==> src/rtl/seven_seg_scan_3_if.sv <==
// Signal bundle between the BCD counter side and the multiplexed
// seven-segment driver. The master drives digits and strobes. The slave
// (the driver) returns the active-low display lines.
interface seven_seg_scan_3_if;
  logic [3:0] bcd0;
  logic [3:0] bcd1;
  logic [3:0] bcd2;
  logic [2:0] dp_in;
  logic       lz_blank;
  logic       load;
  logic [6:0] seg_n;
  logic       dp_n;
  logic [2:0] en_n;
  logic       frame_done;

  modport master (
    output bcd0, bcd1, bcd2, dp_in, lz_blank, load,
    input  seg_n, dp_n, en_n, frame_done
  );

  modport slave (
    input  bcd0, bcd1, bcd2, dp_in, lz_blank, load,
    output seg_n, dp_n, en_n, frame_done
  );
endinterface

==> src/rtl/seven_seg_scan_3.sv <==
// Three-digit multiplexed seven-segment driver for a common-anode display.
// Digits are captured into a pending buffer on load. They are committed to
// the display registers only at the frame boundary, so a frame never tears.
// Each digit slot ends with a gap in which all enables are off, which
// suppresses ghosting between digits.
//
// state | meaning
// ------+--------------------------------------------
// DIG0  | scanning slot 0 (units, rightmost digit)
// DIG1  | scanning slot 1 (tens)
// DIG2  | scanning slot 2 (hundreds, leftmost); its last cycle is the frame boundary
module seven_seg_scan_3 #(
  parameter int SCAN_DIV = 100000,
  parameter int GAP_CYC  = 1000
) (
  input logic                clk,
  input logic                reset,
  seven_seg_scan_3_if.slave  bus
);

  localparam int             CW    = $clog2(SCAN_DIV);
  localparam logic [CW-1:0]  TC_LD = CW'(SCAN_DIV - 1);
  localparam logic [CW-1:0]  GAP_V = CW'(GAP_CYC);

  localparam logic [6:0] SEG_BLANK = 7'h7F;
  localparam logic [6:0] SEG_DASH  = 7'h3F;

  typedef enum logic [1:0] {
    DIG0 = 2'd0,
    DIG1 = 2'd1,
    DIG2 = 2'd2
  } dig_t;

  dig_t state;
  dig_t state_nxt;

  // The slot timer counts down from SCAN_DIV-1. A remaining count of r
  // corresponds to slot position SCAN_DIV-1-r. The slot is ACTIVE while
  // r >= GAP_CYC, and the slot ends at terminal count 0.
  logic [CW-1:0] tmr;
  logic          tc;
  logic          active;
  logic          boundary;

  logic [3:0] disp_d0, disp_d1, disp_d2;
  logic [2:0] disp_dp;
  logic [3:0] pend_d0, pend_d1, pend_d2;
  logic [2:0] pend_dp;
  logic       pend_v;

  logic       blank1, blank2;
  logic [3:0] cur_bcd;
  logic       cur_dp;
  logic       cur_blank;
  logic [2:0] en_pat;
  logic       bnd_q;

  assign tc       = (tmr == '0);
  assign active   = (tmr >= GAP_V);
  assign boundary = tc && (state == DIG2);

  // Leading-zero blanking uses the live lz_blank. A blank ripples right
  // from the hundreds digit and stops at the units digit.
  assign blank2 = bus.lz_blank && (disp_d2 == 4'd0);
  assign blank1 = blank2 && (disp_d1 == 4'd0);

  function automatic logic [6:0] seg_decode(input logic [3:0] v);
    logic [6:0] s;
    case (v)
      4'd0:    s = 7'h40;
      4'd1:    s = 7'h79;
      4'd2:    s = 7'h24;
      4'd3:    s = 7'h30;
      4'd4:    s = 7'h19;
      4'd5:    s = 7'h12;
      4'd6:    s = 7'h02;
      4'd7:    s = 7'h78;
      4'd8:    s = 7'h00;
      4'd9:    s = 7'h10;
      default: s = SEG_DASH;
    endcase
    return s;
  endfunction

  // Slot timer: reload at terminal count, otherwise count down.
  always_ff @(posedge clk or negedge reset) begin
    if (!reset) begin
      tmr <= TC_LD;
    end else if (tc) begin
      tmr <= TC_LD;
    end else begin
      tmr <= tmr - CW'(1);
    end
  end

  // Digit FSM state register.
  always_ff @(posedge clk or negedge reset) begin
    if (!reset) begin
      state <= DIG0;
    end else begin
      state <= state_nxt;
    end
  end

  // Digit FSM next state plus the per-slot digit, DP, blank and enable selection.
  always_comb begin
    state_nxt = state;
    cur_bcd   = disp_d0;
    cur_dp    = disp_dp[0];
    cur_blank = 1'b0;
    en_pat    = 3'b001;
    unique case (state)
      DIG0: begin
        if (tc) state_nxt = DIG1;
      end
      DIG1: begin
        if (tc) state_nxt = DIG2;
        cur_bcd   = disp_d1;
        cur_dp    = disp_dp[1];
        cur_blank = blank1;
        en_pat    = 3'b010;
      end
      DIG2: begin
        if (tc) state_nxt = DIG0;
        cur_bcd   = disp_d2;
        cur_dp    = disp_dp[2];
        cur_blank = blank2;
        en_pat    = 3'b100;
      end
      default: begin
        state_nxt = DIG0;
      end
    endcase
  end

  // Capture into the pending buffer (last load wins) and commit at the frame
  // boundary. A load in the boundary cycle bypasses the buffer.
  always_ff @(posedge clk or negedge reset) begin
    if (!reset) begin
      pend_d0 <= '0;
      pend_d1 <= '0;
      pend_d2 <= '0;
      pend_dp <= '0;
      pend_v  <= 1'b0;
      disp_d0 <= '0;
      disp_d1 <= '0;
      disp_d2 <= '0;
      disp_dp <= '0;
    end else if (boundary) begin
      pend_v <= 1'b0;
      if (bus.load) begin
        disp_d0 <= bus.bcd0;
        disp_d1 <= bus.bcd1;
        disp_d2 <= bus.bcd2;
        disp_dp <= bus.dp_in;
      end else if (pend_v) begin
        disp_d0 <= pend_d0;
        disp_d1 <= pend_d1;
        disp_d2 <= pend_d2;
        disp_dp <= pend_dp;
      end
    end else if (bus.load) begin
      pend_d0 <= bus.bcd0;
      pend_d1 <= bus.bcd1;
      pend_d2 <= bus.bcd2;
      pend_dp <= bus.dp_in;
      pend_v  <= 1'b1;
    end
  end

  // Delay the boundary by one cycle. frame_done then lines up with the
  // first output cycle that shows the committed digits.
  always_ff @(posedge clk or negedge reset) begin
    if (!reset) begin
      bnd_q <= 1'b0;
    end else begin
      bnd_q <= boundary;
    end
  end

  // Registered display outputs. Segments keep showing the current digit
  // through the gap, and only the enables are dropped.
  always_ff @(posedge clk or negedge reset) begin
    if (!reset) begin
      bus.seg_n      <= SEG_BLANK;
      bus.dp_n       <= 1'b1;
      bus.en_n       <= 3'b111;
      bus.frame_done <= 1'b0;
    end else begin
      bus.seg_n      <= cur_blank ? SEG_BLANK : seg_decode(cur_bcd);
      bus.dp_n       <= ~cur_dp;
      bus.en_n       <= active ? ~en_pat : 3'b111;
      bus.frame_done <= bnd_q;
    end
  end

endmodule

==> src/flat_wrapper.sv <==
// flat-port wrapper written by rule: the top's interface ports become plain ports
module seven_seg_scan_3_flat 
#(
  parameter int SCAN_DIV = 100000,
  parameter int GAP_CYC  = 1000
)
  (clk, reset, bus_bcd0, bus_bcd1, bus_bcd2, bus_dp_in, bus_lz_blank, bus_load, bus_seg_n, bus_dp_n, bus_en_n, bus_frame_done);
  seven_seg_scan_3_if bus_i ();
  input logic clk;
  input logic reset;
  input wire logic [$bits(bus_i.bcd0)-1:0] bus_bcd0;
  input wire logic [$bits(bus_i.bcd1)-1:0] bus_bcd1;
  input wire logic [$bits(bus_i.bcd2)-1:0] bus_bcd2;
  input wire logic [$bits(bus_i.dp_in)-1:0] bus_dp_in;
  input wire logic [$bits(bus_i.lz_blank)-1:0] bus_lz_blank;
  input wire logic [$bits(bus_i.load)-1:0] bus_load;
  output wire logic [$bits(bus_i.seg_n)-1:0] bus_seg_n;
  output wire logic [$bits(bus_i.dp_n)-1:0] bus_dp_n;
  output wire logic [$bits(bus_i.en_n)-1:0] bus_en_n;
  output wire logic [$bits(bus_i.frame_done)-1:0] bus_frame_done;
  assign bus_i.bcd0 = bus_bcd0;
  assign bus_i.bcd1 = bus_bcd1;
  assign bus_i.bcd2 = bus_bcd2;
  assign bus_i.dp_in = bus_dp_in;
  assign bus_i.lz_blank = bus_lz_blank;
  assign bus_i.load = bus_load;
  assign bus_seg_n = bus_i.seg_n;
  assign bus_dp_n = bus_i.dp_n;
  assign bus_en_n = bus_i.en_n;
  assign bus_frame_done = bus_i.frame_done;
  seven_seg_scan_3 #(.SCAN_DIV(SCAN_DIV), .GAP_CYC(GAP_CYC)) u_core (.clk(clk), .reset(reset), .bus(bus_i));
endmodule
==> config.mk <==
export PLATFORM = ihp-sg13g2
export DESIGN_NAME = seven_seg_scan_3_flat
export DESIGN_NICKNAME = d
export VERILOG_FILES = /design/src/rtl/seven_seg_scan_3_if.sv /design/src/rtl/seven_seg_scan_3.sv /design/src/flat_wrapper.sv
export SDC_FILE = /design/constraint.sdc
export NUM_CORES = 1
export LEC_CHECK = 0
export BUFFER_PORTS_ARGS = -buffer_cell sg13g2_buf_2
export CAP_MARGIN = 25
export CORE_UTILIZATION = 40
export CTS_BUF_LIST = sg13g2_buf_2
export DETAILED_ROUTE_END_ITERATION = 10
export PLACE_DENSITY = 0.73
export SLEW_MARGIN = 20
export SYNTH_ARGS = -nofsm -noshare
export SYNTH_HDL_FRONTEND = slang
export SYNTH_SLANG_ARGS = --single-unit
==> constraint.sdc <==
create_clock -name clk -period 1.2 [get_ports clk]
set_input_delay 0 -clock clk [delete_from_list [all_inputs] [get_ports clk]]
set_output_delay 0 -clock clk [all_outputs]
set_load 0.005 [all_outputs]
==> results of run 1 <==
[routing by layer]
metal	track usage	vias to the layer above	routed length, um
Metal1	-	1285	-
Metal2	0.136	1064	4890
Metal3	0.0851	32	3840
Metal4	0	0	163
Metal5	0	-	0
[worst max-delay path by stage]
| stage | from | end | slack [ns] | cells past startpoint |
|---|---|---|---|---|
| 2_1_floorplan | u_core.tmr[0] | u_core.pend_dp[0] | -0.06 | 7 |
| 3_3_place_gp | u_core.state[1] | u_core.bus.seg_n[3] | 0.006 | 6 |
| 3_5_place_dp | u_core.state[1] | u_core.bus.seg_n[3] | -0.06 | 6 |
| 4_1_cts | u_core.tmr[13] | u_core.disp_d1[2] | 0.004 | 8 |
| 5_1_grt | u_core.tmr[2] | u_core.pend_d1[1] | -0.09 | 7 |
| 6_report | u_core.tmr[2] | u_core.pend_d1[1] | 0.04 | 7 |
[logic make-up (layout without fill, tap and decap cells)]
family                 Yosys count  count (layout)  share of synthesized area
buffers and inverters           33             164                     0.0434
AO/OA/AOI/OAI                   45              45                     0.0834
multiplexers                    30              30                      0.100
XOR/XNOR                        13              13                     0.0347
AND/OR/NAND/NOR                102             102                      0.170
flip-flops                      63              63                      0.568
[synthesized netlist by cell type (5+ instances only)]
library cell	n	area [um2]
a21oi_1	7	63.5
a22oi_1	14	152
buf_1	9	65.3
dfrbpq_1	63	3090
inv_1	20	109
mux2_1	30	544
nand2_1	24	174
nand3_1	6	54.4
nor2_1	18	131
nor2b_1	16	145
nor3_1	8	72.6
nor4_1	5	54.4
o21ai_1	20	181
or2_1	7	63.5
xnor2_1	10	145
[sequential cells by signal, indices dropped and copies added (netlist names)]
signal,flops
u_core.pend_d2,4
u_core.disp_d2,4
u_core.pend_d1,4
u_core.pend_dp,3
u_core.bus.en_n,3
u_core.pend_d0,4
u_core.tmr,17
u_core.state,2
u_core.bus.seg_n,7
u_core.pend_v,1
u_core.disp_dp,3
u_core.bus.dp_n,1
u_core.disp_d0,4
u_core.disp_d1,4
u_core.bnd_q,1
u_core.bus.frame_done,1
[through the flow]
step	utilization	TNS, ns
floorplan	-	-0.650
global placement	0.455	0
detailed placement	0.455	-0.158
CTS	0.501	0
global route	0.521	-1.67
finish	0.521	0
[cell usage in the layout (no fill, tap or decap), types with 4 or more instances in the layout]
cell type,n
buf_2,70
dfrbpq_1,60
buf_1,46
mux2_1,30
inv_1,21
o21ai_1,20
dlygate4sd3_1,18
nor2_1,16
nor2b_1,16
nand2_1,14
a22oi_1,14
nand2_2,12
xnor2_1,10
buf_8,8
or2_1,7
a21oi_1,7
nand3_1,6
nor4_2,5
nor3_1,5
nand4_1,4
nand2b_1,4
[area by class of cell]
class | instances | area [um2]
Inverter | 20 | 109
Fill cell | 735 | 6300
Clock buffer | 31 | 281
Multi-Input combinational cell | 190 | 2200
Clock inverter | 1 | 5.44
Timing Repair Buffer | 112 | 1180
Sequential cell | 63 | 3090
[worst max-delay path, stage by stage (launching register included)]
cell,delay [ns]
dfrbpq_1,0.19
nand3_1,0.16
nor4_2,0.17
nand3_1,0.11
buf_2,0.10
nand2_2,0.06
buf_8,0.10
mux2_1,0.17
[report_power, final]
part	internal (uW)	switching, uW
combinational	155	116
clock	497	502
sequential	2850	29.7
[repair_timing]
item | CTS | global route
hold endpoints to repair | 35 | 0
gates cloned | 0 | 0
setup endpoints to repair | 19 | 42
hold buffers | 18 | 0
resized for setup | 6 | 30
setup buffers | 1 | 11
pin swaps | 1 | 10
==> results.py, run 1 <==
metrics = {
    "run_status": {
        "outcome": "finished, violations left",
        "violations": "fanout limit",
    },
    "global_routing": {
        "antenna_found_initial": 0,
        "grt-ovfl-total": 0,
        "grt_pass1_wl_um": 14300,
        "grt_max_degree": 17,
        "grt_pass1_vias": 2457,
        "grt.total_usage": 0.0538,
    },
    "final_layout": {
        "fin_cells": 417,
        "stdcell_area_um2": 6870,
        "final_layout_size_suffix_gt1_frac": 0.252,
        "final_nets": 423,
        "area_delta_synth_final_pct": 26.5,
        "diodes": 0,
    },
    "critical_path": {
        "r2r-end": "u_core.pend_d1[1]",
        "worstSetupPathType": "register to register",
        "crit_required_ns": 1.41,
        "rrSetupSlack_ns": 0.04,
        "start_kind": "register",
        "endpoint_kind": "register",
        "cp.arrival_ns": 1.37,
        "critPathMaxFanout": 7,
        "worstReg2RegStart": "u_core.tmr[2]",
        "reg2reg_depth": 7,
    },
    "routing": {
        "wl_per_cell_um": 21.3,
        "drt-initial-drc-count": 111,
        "drc": 0,
        "via_count": 2381,
        "viasPerCell": 5.71,
        "first_pass_iters": 4,
        "wl_um": 8890,
        "ant_nets": 0,
    },
    "cts": {
        "clk_pin_slew_ns": 0.06,
        "tritoncts": "built",
        "clk_latency_ns": 0.32,
        "cts.sink_count": 63,
        "cts_buffers": 17,
        "clockBufferDepth": 2,
        "cts_root_buf": "buf_2",
        "cts.htree.levels": 4,
    },
    "sta": {
        "setup_viol_count_final": 0,
        "worst_pin_slew_ns": 0.239,
        "layout_min_cycle_time_ns": 1.16,
        "worst_slack_ns": 0.0358,
        "rsz0062_at_grt": "true",
        "finalClockSkew_ns": 0.0120,
        "slew_viol_final": 0,
        "holdWs_ns": 0.205,
        "slew-limit-headroom": 0.905,
        "fanout_violations": 1,
        "hold_violations": 0,
        "fin_crit_sh": 0.970,
        "fmax_mhz": 859,
    },
    "die": {
        "initial_core_util": 0.412,
        "die-width_um": 152,
        "num_rows": 30,
        "ios": 31,
        "taps": 0,
        "core_um2": 13200,
        "die_y_um": 152,
        "die-area_um2": 23000,
    },
    "synthesis": {
        "synth-warning-count": 1,
        "syn_avg_cell_area_um2": 19.0,
        "syn_nets": 305,
        "ys.flop_type": "dfrbpq_1",
        "syn_inst": 286,
        "seq_area_frac_synth": 0.568,
        "ys_types": 29,
        "mappedNetlistArea_um2": 5430,
        "ys_ff_latch": 63,
    },
    "placement": {
        "place_area_um2": 5990,
        "io_buffer_count": 30,
        "gp_congestion": 0.475,
        "place_inst": 355,
        "hpwl_um": 6390,
        "post-place-ws_ns": -0.0596,
    },
    "power": {
        "powerDensity_nw_per_um2": 604,
        "total_power_uw": 4150,
        "p_leak_uw": 0.436,
        "peakVddDrop_mv": 6.82,
    },
    "worst_hold_path": {
        "whs_path_depth": 0,
        "hp-class": "register to register",
        "hp-start": "u_core.bnd_q",
        "hold_path_end": "u_core.bus.frame_done",
    },
    "run": {
        "max_cap_violations": 0,
    },
}
Power figures use the tool's default switching activity.
==> inputs of run 2 (changes only) <==
--- a/config.mk
+++ b/config.mk
@@ -10,7 +10,8 @@
 export CORE_UTILIZATION = 40
 export CTS_BUF_LIST = sg13g2_buf_2
 export DETAILED_ROUTE_END_ITERATION = 10
-export PLACE_DENSITY = 0.73
+export HOLD_SLACK_MARGIN = 0.12
+export PLACE_DENSITY = 0.71
 export SLEW_MARGIN = 20
 export SYNTH_ARGS = -nofsm -noshare
 export SYNTH_HDL_FRONTEND = slang
==> constraint.sdc (replaced) <==
create_clock -name clk -period 1.1 [get_ports clk]
set_input_delay 0 -clock clk [delete_from_list [all_inputs] [get_ports clk]]
set_output_delay 0 -clock clk [all_outputs]
set_load 0.005 [all_outputs]
==> run 2 against run 1 <==
Net effect: wire length increased by 4.9%; largest power group unchanged; critical endpoint is now u_core.disp_d2[1]; the flow finishes with violations (fanout limit, setup timing); sequential share of layout area shrank 1.2 points; final area increased by 2.9%; count of clock-buffer cells in the layout fell by 1.
==> results.py, run 2 (synthesis gave the netlist of run 1 again) <==
metrics = {
    "sta": {
        "finalClockSkew_ns": 0.0210,
        "layout_min_cycle_time_ns": 1.17,
        "fanout_violations": 1,
        "rsz0062_at_grt": "true",
        "slew-limit-headroom": 0.919,
        "fin_crit_sh": 1.07,
        "slew_viol_final": 0,
        "worst_pin_slew_ns": 0.202,
        "hold_violations": 0,
        "worst_slack_ns": -0.0748,
        "setup_viol_count_final": 36,
        "fmax_mhz": 851,
    },
    "cts": {
        "cts.htree.levels": 4,
        "cts_buffers": 17,
        "clockBufferDepth": 2,
        "cts_root_buf": "buf_2",
        "tritoncts": "built",
        "clk_latency_ns": 0.33,
        "cts.sink_count": 63,
        "clk_pin_slew_ns": 0.06,
    },
    "routing": {
        "wl_per_cell_um": 21.6,
        "drt-initial-drc-count": 128,
        "wl_metal4_um": 231,
        "ant_nets": 0,
        "wl_um": 9330,
        "top_layer": "Metal4",
        "wirelength_metal2_um": 5140,
        "first_pass_iters": 4,
        "drc": 0,
        "via_count": 2441,
        "dr_wl_metal3_um": 3960,
        "viasPerCell": 5.65,
    },
    "die": {
        "die-area_um2": 23000,
        "die_y_um": 152,
        "num_rows": 30,
        "taps": 0,
        "initial_core_util": 0.412,
        "ios": 31,
        "core_um2": 13200,
        "die-width_um": 152,
    },
    "global_routing": {
        "antenna_found_initial": 0,
        "grt.total_usage": 0.0556,
        "grt-ovfl-total": 0,
        "grt_pass1_wl_um": 14700,
        "grt_pass1_vias": 2536,
        "grt_max_degree": 17,
    },
    "final_layout": {
        "final_nets": 439,
        "layout_commonest_cell": "buf_2",
        "fin_util": 0.536,
        "diodes": 0,
        "largest_reg_flops": 17,
        "final_cell_mix": "buf_2 (77), dfrbpq_1 (59), buf_1 (55), mux2_1 (27), o21ai_1 (20)",
        "largest-register": "u_core.tmr",
        "final_layout_size_suffix_gt1_frac": 0.313,
        "area_delta_synth_final_pct": 30.1,
        "fin_cells": 432,
        "reg.largest.list": "u_core.tmr (17), u_core.bus.seg_n (7)",
        "nFillCells": 729,
    },
    "placement": {
        "io_buffer_count": 30,
        "hpwl_um": 6620,
        "gp_congestion": 0.481,
        "place_inst": 371,
    },
    "run_status": {
        "violations": "fanout limit, setup timing",
        "outcome": "finished, violations left",
    },
    "critical_path": {
        "worstReg2RegStart": "u_core.tmr[1]",
        "worstSetupPathType": "register to register",
        "rrSetupSlack_ns": -0.07,
        "start_kind": "register",
        "reg2reg_depth": 8,
        "critPathMaxFanout": 8,
        "crit_required_ns": 1.31,
        "cp.arrival_ns": 1.38,
        "endpoint_kind": "register",
        "r2r-end": "u_core.disp_d2[1]",
    },
    "worst_hold_path": {
        "hp-class": "register to register",
        "whs_path_depth": 0,
        "hold_path_end": "u_core.bus.frame_done",
        "hp-start": "u_core.bnd_q",
    },
    "power": {
        "powerDensity_nw_per_um2": 640,
        "peakVddDrop_mv": 6.75,
        "p_leak_uw": 0.428,
    },
    "run": {
        "max_cap_violations": 0,
    },
}
run 2: changes by cell type in the layout (fill, tap and decap cells not counted), sizes merged:
cell  before  now
buf      125  140
run 2: what timing repair did:
action	in CTS	in global routing
setup endpoints to repair	44	54
setup buffers	5	8
pin swaps	9	16
resized for setup	11	45
hold buffers	18	0
endpoints found under the hold margin	47	0
run 2: where the power goes:
group,switching [uW],internal [uW],total (uW)
combinational,128,176,304
clock,557,526,1080
sequential,31.9,3110,3140
total,717,3810,4520
run 2: layer usage:
layer	vias up	track usage
Metal5	-	0
Metal4	0	0
Metal3	38	0.0897
Metal2	1086	0.138
Metal1	1317	-
run 2: worst max path at each step:
stage | from | end | slack (ns)
4_1_cts | u_core.state[1] | u_core.disp_dp[1] | -0.05
6_report | u_core.tmr[1] | u_core.disp_d2[1] | -0.07
2_1_floorplan | u_core.tmr[0] | u_core.pend_dp[0] | -0.16
5_1_grt | u_core.tmr[1] | u_core.pend_d0[3] | -0.17
3_5_place_dp | u_core.state[1] | u_core.disp_d2[1] | -0.09
3_3_place_gp | u_core.tmr[9] | u_core.disp_d1[1] | -0.08
run 2: metrics by stage:
step                cell area [um2]  power [uW]  hold slack, ns  TNS, ns  setup slack [ns]
floorplan                      5470        3310          0.0970    -2.78            -0.165
global route                   7070        4690           0.191    -5.71            -0.172
detailed placement             6160        3440           0.189    -1.76           -0.0899
finish                         7070        4520           0.208    -1.34           -0.0748
CTS                            6810        4530           0.210    -1.04           -0.0492
global placement               6160        3430           0.185    -1.44           -0.0806
run 2: final cells by class:
class | instances | area [um2] | area share
clock buffers | 30 | 272 | 0.0385
repair buffers | 128 | 1300 | 0.184
multi-input cells | 190 | 2280 | 0.323
flip-flops and latches | 63 | 3090 | 0.438
clock inverters | 1 | 5.44 | 0.000770
inverters | 20 | 112 | 0.0159
run 2: critical path, stage by stage (launching register included):
cell,delay [ns]
dfrbpq_2,0.19
nand3_1,0.15
nor4_2,0.15
buf_2,0.13
nand4_1,0.12
buf_2,0.13
buf_8,0.10
nand2_2,0.04
o21ai_1,0.04
==> inputs of run 3 (changes only) <==
--- a/config.mk
+++ b/config.mk
@@ -7,11 +7,12 @@
 export LEC_CHECK = 0
 export BUFFER_PORTS_ARGS = -buffer_cell sg13g2_buf_2
 export CAP_MARGIN = 25
+export CORE_MARGIN = 24
 export CORE_UTILIZATION = 40
 export CTS_BUF_LIST = sg13g2_buf_2
 export DETAILED_ROUTE_END_ITERATION = 10
 export HOLD_SLACK_MARGIN = 0.12
-export PLACE_DENSITY = 0.71
+export PLACE_DENSITY = 0.73
 export SLEW_MARGIN = 20
 export SYNTH_ARGS = -nofsm -noshare
 export SYNTH_HDL_FRONTEND = slang
==> constraint.sdc (replaced) <==
create_clock -name clk -period 1 [get_ports clk]
set_input_delay 0 -clock clk [delete_from_list [all_inputs] [get_ports clk]]
set_output_delay 0 -clock clk [all_outputs]
set_load 0.005 [all_outputs]
==> run 3 against run 2 <==
Net effect: the flow still finishes with violations (fanout limit, setup timing); maximum frequency increased by 0.19%; combinational power increased by 20%; sequential cell count unchanged; non-clock buffer count increased by 21; clock power increased by 8%; clock skew decreased by 0.0048 ns; sequential power increased by 10%; critical path depth decreased by 1; setup slack got worse by 0.098 ns; sequential share of layout area decreased by 1.5 points; count of clock-buffer cells in the layout unchanged.
==> results.py, run 3 (synthesis gave the netlist of run 1 again) <==
metrics = {
    "worst_hold_path": {
        "whs_path_depth": 0,
        "hp-class": "register to register",
    },
    "final_layout": {
        "diodes": 0,
        "area_delta_synth_final_pct": 34.8,
        "final_nets": 460,
        "final_layout_size_suffix_gt1_frac": 0.344,
        "largest_reg_flops": 17,
        "reg.largest.list": "u_core.tmr (17), u_core.bus.seg_n (7)",
        "seq_area_um2": 3100,
        "final_cell_mix": "buf_2 (80), buf_1 (70), dfrbpq_1 (56), mux2_1 (26)",
        "stdcell_area_um2": 7320,
        "multi_input_area_um2": 2330,
        "layout_commonest_cell": "buf_2",
        "fin_util": 0.556,
        "largest-register": "u_core.tmr",
        "nFillCells": 710,
    },
    "die": {
        "initial_core_util": 0.412,
        "ios": 31,
        "num_rows": 30,
        "core_um2": 13200,
        "taps": 0,
        "die-area_um2": 27100,
        "die_y_um": 165,
        "die-width_um": 165,
    },
    "global_routing": {
        "grt_pass1_vias": 2676,
        "grt_pass1_wl_um": 16100,
        "grt-ovfl-total": 0,
        "grt_max_degree": 17,
        "antenna_found_initial": 0,
        "grt.total_usage": 0.0537,
    },
    "critical_path": {
        "endpoint_kind": "register",
        "reg2reg_depth": 7,
        "worstSetupPathType": "register to register",
        "critPathMaxFanout": 8,
        "start_kind": "register",
        "crit_required_ns": 1.21,
        "cp.arrival_ns": 1.39,
    },
    "run_status": {
        "outcome": "finished, violations left",
        "violations": "fanout limit, setup timing",
    },
    "sta": {
        "fmax_mhz": 853,
        "setup_viol_count_final": 51,
        "rsz0062_at_grt": "true",
        "worst_slack_ns": -0.173,
        "fanout_violations": 1,
        "layout_min_cycle_time_ns": 1.17,
        "finalClockSkew_ns": 0.0162,
        "slew_viol_final": 0,
        "fin_crit_sh": 1.17,
        "hold_violations": 0,
        "fin_tns_setup_ns": -6.11,
        "slew-limit-headroom": 0.915,
        "worst_pin_slew_ns": 0.212,
    },
    "cts": {
        "clk_latency_ns": 0.33,
        "tritoncts": "built",
        "cts_buffers": 17,
        "cts.sink_count": 63,
        "clk_pin_slew_ns": 0.07,
        "cts_root_buf": "buf_2",
        "cts.htree.levels": 4,
        "clockBufferDepth": 2,
    },
    "routing": {
        "ant_nets": 0,
        "wl_um": 10100,
        "drc": 0,
        "first_pass_iters": 4,
        "viasPerCell": 5.56,
        "drt-initial-drc-count": 153,
        "wl_per_cell_um": 22.3,
        "via_count": 2517,
    },
    "placement": {
        "io_buffer_count": 30,
        "gp_congestion": 0.463,
        "post-place-ws_ns": -0.224,
        "place_area_um2": 6330,
        "hpwl_um": 7240,
    },
    "power": {
        "total_power_uw": 5000,
        "peakVddDrop_mv": 4.60,
        "p_leak_uw": 0.415,
        "powerDensity_nw_per_um2": 682,
    },
    "run": {
        "max_cap_violations": 0,
    },
}
==> run 3: worst max-delay path, cell delays in order (launching register included) <==
cell and delay, ns:
dfrbpq_2 0.20, nand2_2 0.07, nor4_2 0.14, buf_2 0.13, nand3_1 0.14, nand2_2 0.10
buf_8 0.11, mux2_1 0.16
==> run 3: what timing repair did <==
| item | 4_1_cts | 5_1_grt |
|---|---|---|
| hold buffers | 18 | 0 |
| setup buffers | 9 | 12 |
| endpoints found under the setup margin | 55 | 55 |
| resized for setup | 32 | 38 |
| endpoints found under the hold margin | 59 | 0 |
| pin swaps | 22 | 26 |
==> run 3: power by group <==
part | switching, uW | total, uW | internal [uW]
combinational | 156 | 366 | 210
clock | 596 | 1170 | 578
sequential | 37.9 | 3460 | 3420
total | 789 | 5000 | 4210
==> run 3: final timing paths <==
check                               from                     to  slack (ns)
min reg2reg                 u_core.bnd_q  u_core.bus.frame_done        0.21
max reg2reg                u_core.tmr[9]      u_core.pend_d2[1]       -0.17
min                         u_core.bnd_q  u_core.bus.frame_done        0.21
max                        u_core.tmr[9]      u_core.pend_d2[1]       -0.17
max in group asynchronous          reset      u_core.disp_dp[1]        0.41
min in group asynchronous          reset     u_core.bus.en_n[0]        0.29
==> run 3: layer usage <==
metal / wire, um / GRT usage / vias to the layer above / share of wire
Metal1: - / - / 1364 / -
Metal2: 5810 / 0.145 / 1090 / 0.57
Metal3: 3960 / 0.0773 / 59 / 0.39
Metal4: 331 / 0.000847 / 4 / 0.033
Metal5: 7 / 0 / - / 0.00069
==> run 3: final cells by class <==
| class | instances | area share |
|---|---|---|
| clock inverters | 1 | 0.000743 |
| repair buffers | 149 | 0.204 |
| clock buffers | 30 | 0.0372 |
| flip-flops and latches | 63 | 0.423 |
| multi-input cells | 190 | 0.318 |
| inverters | 20 | 0.0161 |
==> run 3: per-stage QoR <==
step	std cells	hold WS (ns)
floorplan	286	0.0970
global placement	386	0.195
detailed placement	386	0.193
CTS	444	0.209
global route	453	0.186
finish	453	0.206
